### src/rtl/rggen_axi4lite_if.sv
// AXI4-Lite bus bundle shared by rggen initiators and register-block slaves.
// The width-clip helper lives alongside it so both ends agree on the ID width.
package rggen_rtl_pkg;
    function automatic int rggen_clip_width(input int width);
        return (width > 0) ? width : 1;
    endfunction
endpackage

interface rggen_axi4lite_if #(
    parameter int ID_WIDTH      = 0,
    parameter int ADDRESS_WIDTH = 16,
    parameter int BUS_WIDTH     = 32
);
    localparam int ACTUAL_ID_WIDTH = rggen_rtl_pkg::rggen_clip_width(ID_WIDTH);

    logic                       awvalid;
    logic                       awready;
    logic [ACTUAL_ID_WIDTH-1:0] awid;
    logic [ADDRESS_WIDTH-1:0]   awaddr;
    logic [2:0]                 awprot;
    logic                       wvalid;
    logic                       wready;
    logic [BUS_WIDTH-1:0]       wdata;
    logic [BUS_WIDTH/8-1:0]     wstrb;
    logic                       bvalid;
    logic                       bready;
    logic [ACTUAL_ID_WIDTH-1:0] bid;
    logic [1:0]                 bresp;
    logic                       arvalid;
    logic                       arready;
    logic [ACTUAL_ID_WIDTH-1:0] arid;
    logic [ADDRESS_WIDTH-1:0]   araddr;
    logic [2:0]                 arprot;
    logic                       rvalid;
    logic                       rready;
    logic [ACTUAL_ID_WIDTH-1:0] rid;
    logic [1:0]                 rresp;
    logic [BUS_WIDTH-1:0]       rdata;

    modport master (
        output awvalid, awid, awaddr, awprot,
        input  awready,
        output wvalid, wdata, wstrb,
        input  wready,
        input  bvalid, bid, bresp,
        output bready,
        output arvalid, arid, araddr, arprot,
        input  arready,
        input  rvalid, rid, rresp, rdata,
        output rready
    );

    modport slave (
        input  awvalid, awid, awaddr, awprot,
        output awready,
        input  wvalid, wdata, wstrb,
        output wready,
        output bvalid, bid, bresp,
        input  bready,
        input  arvalid, arid, araddr, arprot,
        output arready,
        output rvalid, rid, rresp, rdata,
        input  rready
    );
endinterface

### src/rtl/rggen_axi4lite_master.sv
// Single-outstanding AXI4-Lite initiator: turns a valid/ready command into one
// AXI4-Lite read or write and hands the response back on a valid/ready port.
module rggen_axi4lite_master #(
    parameter int  ID_WIDTH        = 0,
    parameter int  ADDRESS_WIDTH   = 16,
    parameter int  BUS_WIDTH       = 32,
    localparam int ACTUAL_ID_WIDTH = rggen_rtl_pkg::rggen_clip_width(ID_WIDTH)
) (
    input  logic                       i_clk,
    input  logic                       i_rst,
    input  logic                       i_req_valid,
    output logic                       o_req_ready,
    input  logic                       i_req_write,
    input  logic [ACTUAL_ID_WIDTH-1:0] i_req_id,
    input  logic [ADDRESS_WIDTH-1:0]   i_req_address,
    input  logic [2:0]                 i_req_prot,
    input  logic [BUS_WIDTH-1:0]       i_req_write_data,
    input  logic [BUS_WIDTH/8-1:0]     i_req_strobe,
    output logic                       o_rsp_valid,
    input  logic                       i_rsp_ready,
    output logic                       o_rsp_write,
    output logic [ACTUAL_ID_WIDTH-1:0] o_rsp_id,
    output logic [1:0]                 o_rsp_status,
    output logic [BUS_WIDTH-1:0]       o_rsp_read_data,
    rggen_axi4lite_if.master           axi4lite_if
);
    localparam logic [2:0] IDLE      = 3'd0;
    localparam logic [2:0] WRITE_REQ = 3'd1;
    localparam logic [2:0] WRITE_RSP = 3'd2;
    localparam logic [2:0] READ_REQ  = 3'd3;
    localparam logic [2:0] READ_RSP  = 3'd4;
    localparam logic [2:0] RESPONSE  = 3'd5;

    logic [2:0]                 state_r;
    logic                       awvalid_r;
    logic                       wvalid_r;
    logic                       arvalid_r;
    logic                       bready_r;
    logic                       rready_r;
    logic                       rsp_valid_r;
    logic                       rsp_write_r;
    logic [ACTUAL_ID_WIDTH-1:0] id_r;
    logic [ADDRESS_WIDTH-1:0]   address_r;
    logic [2:0]                 prot_r;
    logic [BUS_WIDTH-1:0]       write_data_r;
    logic [BUS_WIDTH/8-1:0]     strobe_r;
    logic [1:0]                 rsp_status_r;
    logic [BUS_WIDTH-1:0]       rsp_read_data_r;
    logic                       req_ready_s;
    logic                       aw_done_s;
    logic                       w_done_s;
    logic                       unused_s;

    // Command acceptance and per-channel completion flags.
    always_comb begin
        req_ready_s = 1'b0;
        case (state_r)
            IDLE:    req_ready_s = 1'b1;
            default: req_ready_s = 1'b0;
        endcase
        if (awvalid_r) begin
            aw_done_s = axi4lite_if.awready;
        end else begin
            aw_done_s = 1'b1;
        end
        if (wvalid_r) begin
            w_done_s = axi4lite_if.wready;
        end else begin
            w_done_s = 1'b1;
        end
    end

    // Transaction FSM and AXI valid/ready handshake registers.
    always_ff @(posedge i_clk) begin
        if (i_rst) begin
            state_r     <= IDLE;
            awvalid_r   <= 1'b0;
            wvalid_r    <= 1'b0;
            arvalid_r   <= 1'b0;
            bready_r    <= 1'b0;
            rready_r    <= 1'b0;
            rsp_valid_r <= 1'b0;
        end else begin
            case (state_r)
                IDLE: begin
                    if (i_req_valid && i_req_write) begin
                        state_r   <= WRITE_REQ;
                        awvalid_r <= 1'b1;
                        wvalid_r  <= 1'b1;
                    end else if (i_req_valid) begin
                        state_r   <= READ_REQ;
                        arvalid_r <= 1'b1;
                    end
                end
                WRITE_REQ: begin
                    if (awvalid_r && axi4lite_if.awready) begin
                        awvalid_r <= 1'b0;
                    end
                    if (wvalid_r && axi4lite_if.wready) begin
                        wvalid_r <= 1'b0;
                    end
                    if (aw_done_s && w_done_s) begin
                        state_r  <= WRITE_RSP;
                        bready_r <= 1'b1;
                    end
                end
                WRITE_RSP: begin
                    if (axi4lite_if.bvalid) begin
                        state_r     <= RESPONSE;
                        bready_r    <= 1'b0;
                        rsp_valid_r <= 1'b1;
                    end
                end
                READ_REQ: begin
                    if (axi4lite_if.arready) begin
                        state_r   <= READ_RSP;
                        arvalid_r <= 1'b0;
                        rready_r  <= 1'b1;
                    end
                end
                READ_RSP: begin
                    if (axi4lite_if.rvalid) begin
                        state_r     <= RESPONSE;
                        rready_r    <= 1'b0;
                        rsp_valid_r <= 1'b1;
                    end
                end
                RESPONSE: begin
                    if (i_rsp_ready) begin
                        state_r     <= IDLE;
                        rsp_valid_r <= 1'b0;
                    end
                end
                default: begin
                    state_r     <= IDLE;
                    awvalid_r   <= 1'b0;
                    wvalid_r    <= 1'b0;
                    arvalid_r   <= 1'b0;
                    bready_r    <= 1'b0;
                    rready_r    <= 1'b0;
                    rsp_valid_r <= 1'b0;
                end
            endcase
        end
    end

    // Command capture; an unused ID is forced to zero so awid/arid/o_rsp_id stay 0.
    always_ff @(posedge i_clk) begin
        if (i_rst) begin
            rsp_write_r  <= 1'b0;
            id_r         <= {ACTUAL_ID_WIDTH{1'b0}};
            address_r    <= {ADDRESS_WIDTH{1'b0}};
            prot_r       <= 3'b000;
            write_data_r <= {BUS_WIDTH{1'b0}};
            strobe_r     <= {(BUS_WIDTH/8){1'b0}};
        end else if ((state_r == IDLE) && i_req_valid) begin
            rsp_write_r  <= i_req_write;
            id_r         <= (ID_WIDTH == 0) ? {ACTUAL_ID_WIDTH{1'b0}} : i_req_id;
            address_r    <= i_req_address;
            prot_r       <= i_req_prot;
            write_data_r <= i_req_write_data;
            strobe_r     <= i_req_strobe;
        end
    end

    // Response capture from B or R; read data is cleared on writes.
    always_ff @(posedge i_clk) begin
        if (i_rst) begin
            rsp_status_r    <= 2'b00;
            rsp_read_data_r <= {BUS_WIDTH{1'b0}};
        end else if ((state_r == WRITE_RSP) && axi4lite_if.bvalid) begin
            rsp_status_r    <= axi4lite_if.bresp;
            rsp_read_data_r <= {BUS_WIDTH{1'b0}};
        end else if ((state_r == READ_RSP) && axi4lite_if.rvalid) begin
            rsp_status_r    <= axi4lite_if.rresp;
            rsp_read_data_r <= axi4lite_if.rdata;
        end
    end

    // Response IDs from the slave are deliberately ignored.
    assign unused_s = ^{axi4lite_if.bid, axi4lite_if.rid};

    assign o_req_ready         = req_ready_s;
    assign o_rsp_valid         = rsp_valid_r;
    assign o_rsp_write         = rsp_write_r;
    assign o_rsp_id            = id_r;
    assign o_rsp_status        = rsp_status_r;
    assign o_rsp_read_data     = rsp_read_data_r;

    assign axi4lite_if.awvalid = awvalid_r;
    assign axi4lite_if.awid    = id_r;
    assign axi4lite_if.awaddr  = address_r;
    assign axi4lite_if.awprot  = prot_r;
    assign axi4lite_if.wvalid  = wvalid_r;
    assign axi4lite_if.wdata   = write_data_r;
    assign axi4lite_if.wstrb   = strobe_r;
    assign axi4lite_if.bready  = bready_r;
    assign axi4lite_if.arvalid = arvalid_r;
    assign axi4lite_if.arid    = id_r;
    assign axi4lite_if.araddr  = address_r;
    assign axi4lite_if.arprot  = prot_r;
    assign axi4lite_if.rready  = rready_r;
endmodule

### src/flat_wrapper.sv
// flat-port wrapper written by rule: the top's interface ports become plain ports
module rggen_axi4lite_master_flat 
#(
    parameter int  ID_WIDTH        = 0,
    parameter int  ADDRESS_WIDTH   = 16,
    parameter int  BUS_WIDTH       = 32,
    localparam int ACTUAL_ID_WIDTH = rggen_rtl_pkg::rggen_clip_width(ID_WIDTH)
)
  (i_clk, i_rst, i_req_valid, o_req_ready, i_req_write, i_req_id, i_req_address, i_req_prot, i_req_write_data, i_req_strobe, o_rsp_valid, i_rsp_ready, o_rsp_write, o_rsp_id, o_rsp_status, o_rsp_read_data, axi4lite_if_awvalid, axi4lite_if_awid, axi4lite_if_awaddr, axi4lite_if_awprot, axi4lite_if_awready, axi4lite_if_wvalid, axi4lite_if_wdata, axi4lite_if_wstrb, axi4lite_if_wready, axi4lite_if_bvalid, axi4lite_if_bid, axi4lite_if_bresp, axi4lite_if_bready, axi4lite_if_arvalid, axi4lite_if_arid, axi4lite_if_araddr, axi4lite_if_arprot, axi4lite_if_arready, axi4lite_if_rvalid, axi4lite_if_rid, axi4lite_if_rresp, axi4lite_if_rdata, axi4lite_if_rready);
  rggen_axi4lite_if #(.ID_WIDTH(ID_WIDTH), .ADDRESS_WIDTH(ADDRESS_WIDTH), .BUS_WIDTH(BUS_WIDTH)) axi4lite_if_i ();
  input  logic i_clk;
  input  logic i_rst;
  input  logic i_req_valid;
  output logic o_req_ready;
  input  logic i_req_write;
  input  logic [ACTUAL_ID_WIDTH-1:0] i_req_id;
  input  logic [ADDRESS_WIDTH-1:0] i_req_address;
  input  logic [2:0] i_req_prot;
  input  logic [BUS_WIDTH-1:0] i_req_write_data;
  input  logic [BUS_WIDTH/8-1:0] i_req_strobe;
  output logic o_rsp_valid;
  input  logic i_rsp_ready;
  output logic o_rsp_write;
  output logic [ACTUAL_ID_WIDTH-1:0] o_rsp_id;
  output logic [1:0] o_rsp_status;
  output logic [BUS_WIDTH-1:0] o_rsp_read_data;
  output wire logic [$bits(axi4lite_if_i.awvalid)-1:0] axi4lite_if_awvalid;
  output wire logic [$bits(axi4lite_if_i.awid)-1:0] axi4lite_if_awid;
  output wire logic [$bits(axi4lite_if_i.awaddr)-1:0] axi4lite_if_awaddr;
  output wire logic [$bits(axi4lite_if_i.awprot)-1:0] axi4lite_if_awprot;
  input wire logic [$bits(axi4lite_if_i.awready)-1:0] axi4lite_if_awready;
  output wire logic [$bits(axi4lite_if_i.wvalid)-1:0] axi4lite_if_wvalid;
  output wire logic [$bits(axi4lite_if_i.wdata)-1:0] axi4lite_if_wdata;
  output wire logic [$bits(axi4lite_if_i.wstrb)-1:0] axi4lite_if_wstrb;
  input wire logic [$bits(axi4lite_if_i.wready)-1:0] axi4lite_if_wready;
  input wire logic [$bits(axi4lite_if_i.bvalid)-1:0] axi4lite_if_bvalid;
  input wire logic [$bits(axi4lite_if_i.bid)-1:0] axi4lite_if_bid;
  input wire logic [$bits(axi4lite_if_i.bresp)-1:0] axi4lite_if_bresp;
  output wire logic [$bits(axi4lite_if_i.bready)-1:0] axi4lite_if_bready;
  output wire logic [$bits(axi4lite_if_i.arvalid)-1:0] axi4lite_if_arvalid;
  output wire logic [$bits(axi4lite_if_i.arid)-1:0] axi4lite_if_arid;
  output wire logic [$bits(axi4lite_if_i.araddr)-1:0] axi4lite_if_araddr;
  output wire logic [$bits(axi4lite_if_i.arprot)-1:0] axi4lite_if_arprot;
  input wire logic [$bits(axi4lite_if_i.arready)-1:0] axi4lite_if_arready;
  input wire logic [$bits(axi4lite_if_i.rvalid)-1:0] axi4lite_if_rvalid;
  input wire logic [$bits(axi4lite_if_i.rid)-1:0] axi4lite_if_rid;
  input wire logic [$bits(axi4lite_if_i.rresp)-1:0] axi4lite_if_rresp;
  input wire logic [$bits(axi4lite_if_i.rdata)-1:0] axi4lite_if_rdata;
  output wire logic [$bits(axi4lite_if_i.rready)-1:0] axi4lite_if_rready;
  assign axi4lite_if_awvalid = axi4lite_if_i.awvalid;
  assign axi4lite_if_awid = axi4lite_if_i.awid;
  assign axi4lite_if_awaddr = axi4lite_if_i.awaddr;
  assign axi4lite_if_awprot = axi4lite_if_i.awprot;
  assign axi4lite_if_i.awready = axi4lite_if_awready;
  assign axi4lite_if_wvalid = axi4lite_if_i.wvalid;
  assign axi4lite_if_wdata = axi4lite_if_i.wdata;
  assign axi4lite_if_wstrb = axi4lite_if_i.wstrb;
  assign axi4lite_if_i.wready = axi4lite_if_wready;
  assign axi4lite_if_i.bvalid = axi4lite_if_bvalid;
  assign axi4lite_if_i.bid = axi4lite_if_bid;
  assign axi4lite_if_i.bresp = axi4lite_if_bresp;
  assign axi4lite_if_bready = axi4lite_if_i.bready;
  assign axi4lite_if_arvalid = axi4lite_if_i.arvalid;
  assign axi4lite_if_arid = axi4lite_if_i.arid;
  assign axi4lite_if_araddr = axi4lite_if_i.araddr;
  assign axi4lite_if_arprot = axi4lite_if_i.arprot;
  assign axi4lite_if_i.arready = axi4lite_if_arready;
  assign axi4lite_if_i.rvalid = axi4lite_if_rvalid;
  assign axi4lite_if_i.rid = axi4lite_if_rid;
  assign axi4lite_if_i.rresp = axi4lite_if_rresp;
  assign axi4lite_if_i.rdata = axi4lite_if_rdata;
  assign axi4lite_if_rready = axi4lite_if_i.rready;
  rggen_axi4lite_master #(.ID_WIDTH(ID_WIDTH), .ADDRESS_WIDTH(ADDRESS_WIDTH), .BUS_WIDTH(BUS_WIDTH)) u_core (.i_clk(i_clk), .i_rst(i_rst), .i_req_valid(i_req_valid), .o_req_ready(o_req_ready), .i_req_write(i_req_write), .i_req_id(i_req_id), .i_req_address(i_req_address), .i_req_prot(i_req_prot), .i_req_write_data(i_req_write_data), .i_req_strobe(i_req_strobe), .o_rsp_valid(o_rsp_valid), .i_rsp_ready(i_rsp_ready), .o_rsp_write(o_rsp_write), .o_rsp_id(o_rsp_id), .o_rsp_status(o_rsp_status), .o_rsp_read_data(o_rsp_read_data), .axi4lite_if(axi4lite_if_i));
endmodule
### config.mk
export PLATFORM = ihp-sg13g2
export DESIGN_NAME = rggen_axi4lite_master_flat
export DESIGN_NICKNAME = d
export VERILOG_FILES = /design/src/rtl/rggen_axi4lite_if.sv /design/src/rtl/rggen_axi4lite_master.sv /design/src/flat_wrapper.sv
export SDC_FILE = /design/constraint.sdc
export NUM_CORES = 1
export LEC_CHECK = 0
export BUFFER_PORTS_ARGS = -buffer_cell sg13g2_buf_4
export CAP_MARGIN = 20
export CORE_ASPECT_RATIO = 1.5
export CORE_MARGIN = 18
export CORE_UTILIZATION = 25
export DETAILED_ROUTE_END_ITERATION = 10
export SETUP_SLACK_MARGIN = 0.3
export SYNTH_ARGS = -nofsm -noshare
export SYNTH_HDL_FRONTEND = slang
export SYNTH_SLANG_ARGS = --single-unit
### constraint.sdc
create_clock -name i_clk -period 1.1 [get_ports i_clk]
set_input_delay 0.22 -clock i_clk [delete_from_list [all_inputs] [get_ports i_clk]]
set_output_delay 0.22 -clock i_clk [all_outputs]
set_load 0.01 [all_outputs]
# ---- Yosys cells after proc, flatten, opt, wreduce, memory -nomap -nowiden
# Index checks and enable logic that the tools add are counted.
# W data, S select, Z words.
dict set report word_totals {
  reg_bits 99
  input_bits 104
  output_inout_bits 119
}
dict set report op_classes {
  eq_ne 16
  muxes 32
  n_bitwise 5
  reduce_logical 22
}
# operator count
set ops {}
lappend ops {{$mux W3} 7}
lappend ops {{$pmux W3 S6} 1}
lappend ops {{$mux W1} 16}
lappend ops {{$reduce_or A4 Y1} 4}
lappend ops {{$pmux W1 S3} 5}
lappend ops {{$ne A2 B2 Y1 const B} 6}
lappend ops {{$reduce_and A3 Y1} 4}
lappend ops {{$ne A2 B1 Y1 const B} 4}
lappend ops {{$reduce_and A4 Y1} 2}
lappend ops {{$logic_and A1 B1 Y1} 7}
lappend ops {{$eq A3 B2 Y1 const B} 2}
lappend ops {{$eq A3 B3 Y1 const B} 2}
lappend ops {{$reduce_and A6 Y1} 1}
lappend ops {{$not A1 Y1} 5}
lappend ops {{$mux W2} 2}
lappend ops {{$pmux W1 S4} 1}
lappend ops {{$eq A3 B1 Y1 const B} 1}
lappend ops {{$logic_not A3 Y1} 1}
lappend ops {{$ne A3 B2 Y1 const B} 1}
lappend ops {{$reduce_or A3 Y1} 1}
lappend ops {{$reduce_bool A2 Y1} 1}
lappend ops {{$reduce_or A2 Y1} 1}

# ---- Logic depth before layout (Yosys ltp)
# Gate-level depths: netlist of run 1.
dict set report logic_depth {
  depth_word 4
  ltp_mapped 8
}

# ---- Least setup slack after synthesis of run 1
# Ideal clock, no wire load.
dict set report synth_path {
  kind {reg2reg}
  startpoint {reg u_core.state_r[2]}
  endpoint {reg u_core.rsp_status_r[0] (netlist: u_core.o_rsp_status[0])}
  setup_time_ns 0.123
  t_arrival_ns 0.905
  path_slack_ns 0.072
  stages_incl_launch_ff 6
  path_buffers 1
  period_less_slack_ns 1.028
  cell_sequence {dfrbpq_1 -> buf_16 -> nand2_2 -> nor3_2 -> mux2_2 -> a21oi_1}
}
dict set report synth_between {
  elab_chain_cells 3
  word_cells_on_any_way 6
}
# item line_no
set synth_lines {}
lappend synth_lines {{from (decl)} rggen_axi4lite_master.sv:34} ;# logic [2:0] state_r;
lappend synth_lines {{from (signal assigned)} rggen_axi4lite_master.sv:76} ;# state_r <= IDLE;
lappend synth_lines {{from (signal assigned)} rggen_axi4lite_master.sv:87} ;# state_r <= WRITE_REQ;
lappend synth_lines {{from (signal assigned)} rggen_axi4lite_master.sv:91} ;# state_r <= READ_REQ;
lappend synth_lines {{$eq A3 B2 Y1 or $eq A3 B3 Y1 (tied branches)} {rggen_axi4lite_master.sv:171, rggen_axi4lite_master.sv:174}}
lappend synth_lines {{$logic_and A1 B1 Y1, on equally long branches} {rggen_axi4lite_master.sv:171, rggen_axi4lite_master.sv:174}}
lappend synth_lines {{$mux W2 or $reduce_bool A2 Y1 (tied branches)} n/a}
lappend synth_lines {{to (signal assigned)} rggen_axi4lite_master.sv:172} ;# rsp_status_r <= axi4lite_if.bresp;
lappend synth_lines {{to (signal assigned)} rggen_axi4lite_master.sv:175} ;# rsp_status_r <= axi4lite_if.rresp;
lappend synth_lines {{to (decl)} rggen_axi4lite_master.sv:47} ;# logic [1:0] rsp_status_r;
# Parallel ways exist; a longest one is shown, timed or not.
# A chain may end at the register's enable or synchronous reset.

# ---- Worst setup path in the final report of run 1
dict set report layout_path {
  startpoint {reg u_core.state_r[0]}
  endpoint {reg u_core.rsp_status_r[0] (netlist: u_core.o_rsp_status[0])}
}
# Same word-level chain as after synthesis.

==> results of run 1 <==
power by group through the flow:
stage,registers [uW],clock network (uW),logic [uW]
6_report,5690,3360,3810
3_3_place_gp,5590,0,2140
3_5_place_dp,5600,0,2150
4_1_cts,5690,3470,3520
2_1_floorplan,5610,0,1260
5_1_grt,5720,3650,4040
stage by stage:
| stage | utilization | hold slack (ns) | setup WS, ns | instance area, um2 |
|---|---|---|---|---|
| 5_1_grt | 0.4823 | 0.007757 | 0.02750 | 17130 |
| 2_1_floorplan | - | 0.2898 | 0.09770 | 9812 |
| 6_report | 0.4823 | 0.07656 | 0.06920 | 17130 |
| 4_1_cts | 0.4646 | 0.04885 | 0.04656 | 16510 |
| 3_5_place_dp | 0.3591 | 0.2864 | 0.02251 | 12760 |
| 3_3_place_gp | 0.3591 | 0.2864 | 0.03180 | 12760 |
final timing paths:
| check | startpoint | end |
|---|---|---|
| setup reg to reg | u_core.state_r[0]$_SDFFE_PP0P_ | u_core.o_rsp_status[0]$_SDFFE_PP0P_ |
| hold / removal | axi4lite_if_rdata[3] | u_core.o_rsp_read_data[3]$_SDFFE_PP0P_ |
| hold reg to reg | u_core.o_rsp_read_data[5]$_SDFFE_PP0P_ | u_core.o_rsp_read_data[5]$_SDFFE_PP0P_ |
| setup / recovery | u_core.state_r[0]$_SDFFE_PP0P_ | u_core.o_rsp_status[0]$_SDFFE_PP0P_ |
kinds of logic (layout without fill, tap and decap cells):
group                  after synthesis  count (layout)  synth area share
DFF                                 99              99            0.5407
and+or+nand+nor                    222             222            0.2134
AOI/OAI and AO/OA                  108             108            0.1470
other                                2             102          0.001618
muxes                                1               1          0.002225
buffers and inverters               65             445           0.09507
synth_stat cells, types with 2 or more instances:
cell type	instances	area [um2]
dfrbpq_1	99	4850
nand2_1	122	885.4
nand3_1	7	63.50
nand2b_1	8	72.58
nand2_2	62	675.0
buf_2	3	27.22
a22oi_1	4	43.39
or2_1	2	18.14
buf_4	5	72.58
nor3_2	2	32.66
a21oi_2	60	870.9
and2_1	5	45.36
o21ai_1	5	45.36
buf_1	34	246.8
nor3_1	2	18.14
nor2_1	8	58.06
buf_16	5	226.8
inv_1	8	43.55
buf_8	10	235.9
a21oi_1	38	344.7
what timing repair did:
action,4_1_cts,5_1_grt
pin swaps,36,21
setup buffers,99,34
gates resized for setup,340,52
endpoints found under the setup margin,214,215
final cells by class:
| class | count | area [um2] |
|---|---|---|
| Clock inverter | 13 | 70.76 |
| Timing Repair Buffer | 407 | 6864 |
| Multi-Input combinational cell | 331 | 3636 |
| Sequential cell | 99 | 5030 |
| Inverter | 8 | 43.55 |
| Tie cell | 102 | 740.3 |
| Fill cell | 1991 | 18390 |
| Clock buffer | 17 | 749.3 |
per-layer routing:
metal,GRT usage,wire (um),share of wire,up-vias
Metal1,-,-,-,2519
Metal2,0.1631,13960,0.57,1948
Metal3,0.09696,10190,0.42,43
Metal4,0.0005151,273,0.011,0
Metal5,0,0,0,-
worst max-delay path, cell delays in order, from the launching register on:
cell and delay (ns):
dfrbpq_2 0.19, buf_2 0.08, buf_2 0.08, buf_1 0.07, nor3_2 0.11, buf_1 0.10
buf_2 0.08, mux2_2 0.18, a21oi_2 0.06
registers in the layout, indices dropped and copies added (netlist names), 2 cells and up:
| signal | flops |
|---|---|
| u_core.axi4lite_if.wdata | 32 |
| u_core.state_r | 3 |
| u_core.axi4lite_if.arprot | 3 |
| u_core.o_rsp_status | 2 |
| u_core.o_rsp_read_data | 32 |
| u_core.axi4lite_if.araddr | 16 |
| u_core.axi4lite_if.wstrb | 4 |
==> reports/qor.yml, run 1 <==
run_status:
  status: "finished, violations left"
  violations: "max-fanout violations"
clocking:
  cts_sinks: 99
  root_buffer: "buf_8"
  cts_buffers: 17
  path_clk_slew_ns: 0.03
  clk_latency_ns: 0.31
  clock_path_buffers: 2
  cts_tree: "done"
  h-tree-depth: 4
  postCtsHoldBufs: 0
yosys:
  yosysSeqAreaShare: 0.5407
  yosysUniqueCellTypes: 28
  synthFlopType: "dfrbpq_1"
  yosys_warnings: 1
  syn_inst: 497
  syn_area_per_cell_um2: 18.05
  synth_seq_cells: 99
  synth_area_um2: 8970
power:
  cell_internal_pwr_uw: 10110
  ir_drop_uv: 13970
  seq_power_share: 0.442
  swShare: 0.2144
  finalPower_uw: 12870
  p_leak_uw: 1.360
  p_comb_frac: 0.296
  p_per_area_nw_per_um2: 750.9
  clkPwrFrac: 0.261
  p_sw_uw: 2759
sta:
  setup_viol: 0
  rsz0062_at_grt: "yes"
  slew_violations: 0
  finClkSkew_ns: 0.01319
  worst_slew_pin_slew_ns: 0.2640
  fin_crit_ns: 1.031
  hold_viol: 0
  drv_fanout: 1
  fin_tns_setup_ns: 0
  maxSlewHeadroom: 0.8947
  period_share: 0.9371
  fmax_mhz: 970.1
detailed_routing:
  vias: 4510
  drc: 0
  viasPerCell: 4.616
  dr.first_iter.drc_count: 168
  antenna_left: 0
  routed_wl_um: 24420
  firstDrtPassIters: 4
  wire_per_inst_um: 24.99
flow_run:
  max_cap_violations: 0
placed_design:
  place_inst: 814
  post-dp-hpwl_um: 18040
  place.gp.congestion: 0.5533
  io_buffer_count: 216
die:
  dieHeight_um: 268.0
  core_um2: 35530
  tap_cells: 0
  die-area_um2: 51100
  die_w_um: 190.7
  core.rowCount: 61
  ios: 223
  start_util: 0.2525
worst_setup_path:
  worst-setup-path-type: "register to register"
  critPathRequiredTime_ns: 1.29
  worstSetupStartpointType: "register"
  r2r_setup_slack_ns: 0.07
  worstPathMaxFanout: 2
  worst-r2r-cell-count: 8
  cp.arrival_ns: 1.22
  end_kind: "register"
final_layout:
  layout_commonest_cell: "buf_8"
  layout-drive-gt1-share: 0.6346
  instances_no_fill: 977
  final_nets: 1070
  areaGrowthSynthToFinish_pct: 91.00
  mostFrequentLayoutCells: "buf_8, nand2_2, buf_1, buf_4"
  num_antenna_cells: 0
global_routing:
  grt_usage: 0.06344
  overflow: 0
  grt_pass1_vias: 4940
  antenna_found_initial: 0
  grt_max_degree: 17
  grt_pass1_wl_um: 35970
min_path:
  hold_path_class: "input port to register"
  worstHoldPathCells: 3
No activity file was read; power rests on OpenSTA's default activity.
==> run 2: changes to the inputs <==
- CELL_PAD_IN_SITES_DETAIL_PLACEMENT: not set -> 1
- CELL_PAD_IN_SITES_GLOBAL_PLACEMENT: not set -> 1
- PLACE_DENSITY_LB_ADDON: not set -> 0.1
- SLEW_MARGIN: not set -> 20
==> run 2 against run 1 <==
- the flow still finishes with violations (max-fanout violations)
- utilization is 0.43 points lower
- clock skew decreased by 0.0081 ns
- via count shrank 0.20%
- sequential power about the same
- combinational power fell by 2%
- clock power hardly changed
- global-route usage rose by 0.29 points
- maximum frequency increased by 1.6%
- setup slack better by 0.016 ns
- wire length rose by 4.9%
- final cell count fell by 1.5%
- largest cell class unchanged
- highest routed layer unchanged
==> reports/qor.yml, run 2 (synthesis results as in run 1) <==
clocking:
  cts_buffers: 17  # unchanged
  root_buffer: "buf_8"
  clock_path_buffers: 2  # unchanged
  h-tree-depth: 4  # unchanged
  postCtsHoldBufs: 0  # unchanged
  clk_latency_ns: 0.30  # about the same
  cts_sinks: 99  # unchanged
  cts_tree: "done"
  path_clk_slew_ns: 0.03  # about the same
global_routing:
  grt_usage: 0.06638  # +0.002945
  grt_pass1_vias: 5097  # +3.2%
  grt_max_degree: 17  # unchanged
  antenna_found_initial: 0  # unchanged
  grt_pass1_wl_um: 37700  # +4.8%
  overflow: 0  # unchanged
sta:
  hold_viol: 0  # unchanged
  drv_fanout: 1  # unchanged
  worst_slew_pin_slew_ns: 0.2771  # +0.01308 ns
  fmax_mhz: 985.4  # +1.6%
  fin_crit_ns: 1.015  # -0.01596 ns
  setup_viol: 0  # unchanged
  maxSlewHeadroom: 0.8895  # -0.005216
  fin_tns_setup_ns: 0  # unchanged
  period_share: 0.9226  # -0.01451
  rsz0062_at_grt: "yes"
  slew_violations: 0  # unchanged
  finClkSkew_ns: 0.005129  # -0.008059 ns
detailed_routing:
  vias: 4501  # -0.20%
  dr.first_iter.drc_count: 85  # -49%
  wire_per_inst_um: 26.63  # +6.6%
  wl_metal4_um: 109  # -60%
  antenna_left: 0  # unchanged
  routed_wl_um: 25620  # +4.9%
  firstDrtPassIters: 4  # unchanged
  viasPerCell: 4.679  # +1.4%
  wl_metal3_um: 11270  # +11%
  drc: 0  # unchanged
  wl_metal2_um: 14240  # +2.0%
  maxUsedRoutingLayer: "Metal4"
power:
  p_per_area_nw_per_um2: 753.6  # +0.36%
  p_leak_uw: 1.281  # -5.8%
  ir_drop_uv: 10450  # -25%
final_layout:
  instances_no_fill: 962  # -1.5%
  num_antenna_cells: 0  # unchanged
  layout-drive-gt1-share: 0.6476  # +0.01301
  final.fill_count: 2311  # +16%
  final_nets: 1055  # -1.4%
  final_util: 0.4779  # -0.004341
  layout_commonest_cell: "buf_8"
  regArea_um2: 5030  # unchanged
  areaGrowthSynthToFinish_pct: 89.28
  multiInputGateArea_um2: 3685  # +1.3%
  mostFrequentLayoutCells: "buf_8, nand2_2, buf_1, buf_4"
placed_design:
  place_inst: 819  # +0.61%
  io_buffer_count: 216  # unchanged
  post-dp-hpwl_um: 19420  # +7.7%
  place.gp.congestion: 0.5770  # +4.3%
min_path:
  hold_path_class: "input port to register"
worst_setup_path:
  cp.arrival_ns: 1.20  # -0.02 ns
  end_kind: "register"
  critPathRequiredTime_ns: 1.28  # about the same
  worst-setup-path-type: "register to register"
  worstPathMaxFanout: 8  # +6
  worstSetupStartpointType: "register"
run_status:
  violations: "max-fanout violations"
  status: "finished, violations left"
die:
  core_um2: 35530  # unchanged
  start_util: 0.2525  # unchanged
  die_w_um: 190.7  # unchanged
  ios: 223  # unchanged
  core.rowCount: 61  # unchanged
  die-area_um2: 51100  # unchanged
  tap_cells: 0  # unchanged
  dieHeight_um: 268.0  # unchanged
flow_run:
  max_cap_violations: 0  # unchanged
[run 2: cell count changes in the layout (fill, tap and decap cells not counted), sizes merged]
cell,change
buf,-15
[run 2: path summary, 6_finish.rpt]
path              slack [ns]                               startpoint                                      end  depth (start not counted)
setup / recovery        0.09           u_core.state_r[0]$_SDFFE_PP0P_   u_core.o_rsp_read_data[7]$_SDFFE_PP0P_                          8
hold / removal          0.08                     axi4lite_if_rdata[6]   u_core.o_rsp_read_data[6]$_SDFFE_PP0P_                          3
setup reg to reg        0.09           u_core.state_r[0]$_SDFFE_PP0P_   u_core.o_rsp_read_data[7]$_SDFFE_PP0P_                          8
hold reg to reg         0.32  u_core.o_rsp_read_data[14]$_SDFFE_PP0P_  u_core.o_rsp_read_data[14]$_SDFFE_PP0P_                          2
[run 2: routing by layer]
layer | vias to the layer above | GRT usage
Metal4 | 0 | 0
Metal2 | 1987 | 0.1641
Metal1 | 2494 | -
Metal5 | - | 0
Metal3 | 20 | 0.1070
[run 2: what timing repair did]
action	4_1_cts	5_1_grt
hold endpoints to repair	0	0
pin swaps	28	40
setup buffers	80	33
resized for setup	332	72
endpoints found under the setup margin	215	215
[run 2: per-stage QoR]
stage	instance area (um2)	total power [uW]	setup WS, ns	hold slack (ns)
after floorplan	9812	6865	0.09770	0.2898
after global placement	12740	7723	0.03148	0.2894
after detailed placement	12740	7769	0.001330	0.2962
after CTS	16310	12580	0.07685	0.04260
after global routing	16980	13310	0.01045	0.03438
final	16980	12800	0.08517	0.08139
[run 2: area by class of cell]
class	instances	share of cell area
inverter	8	0.002565
timing repair buffer	392	0.3923
sequential	99	0.2962
multi-input combinational	331	0.2170
tie	102	0.04360
clock buffer	17	0.04413
clock inverter	13	0.004168
[run 2: critical path, stage by stage, from the launching register on]
cell and delay, ns:
dfrbpq_2 0.20, buf_8 0.08, buf_8 0.06, nand2b_1 0.07, or2_1 0.11, nand2_2 0.12, buf_8 0.13, buf_16 0.08
a21oi_2 0.05
[run 2: power breakdown]
| part | total (uW) | switching, uW | internal [uW] |
|---|---|---|---|
| registers | 5700 | 231 | 5470 |
| logic | 3730 | 1390 | 2340 |
| clock network | 3370 | 1150 | 2210 |
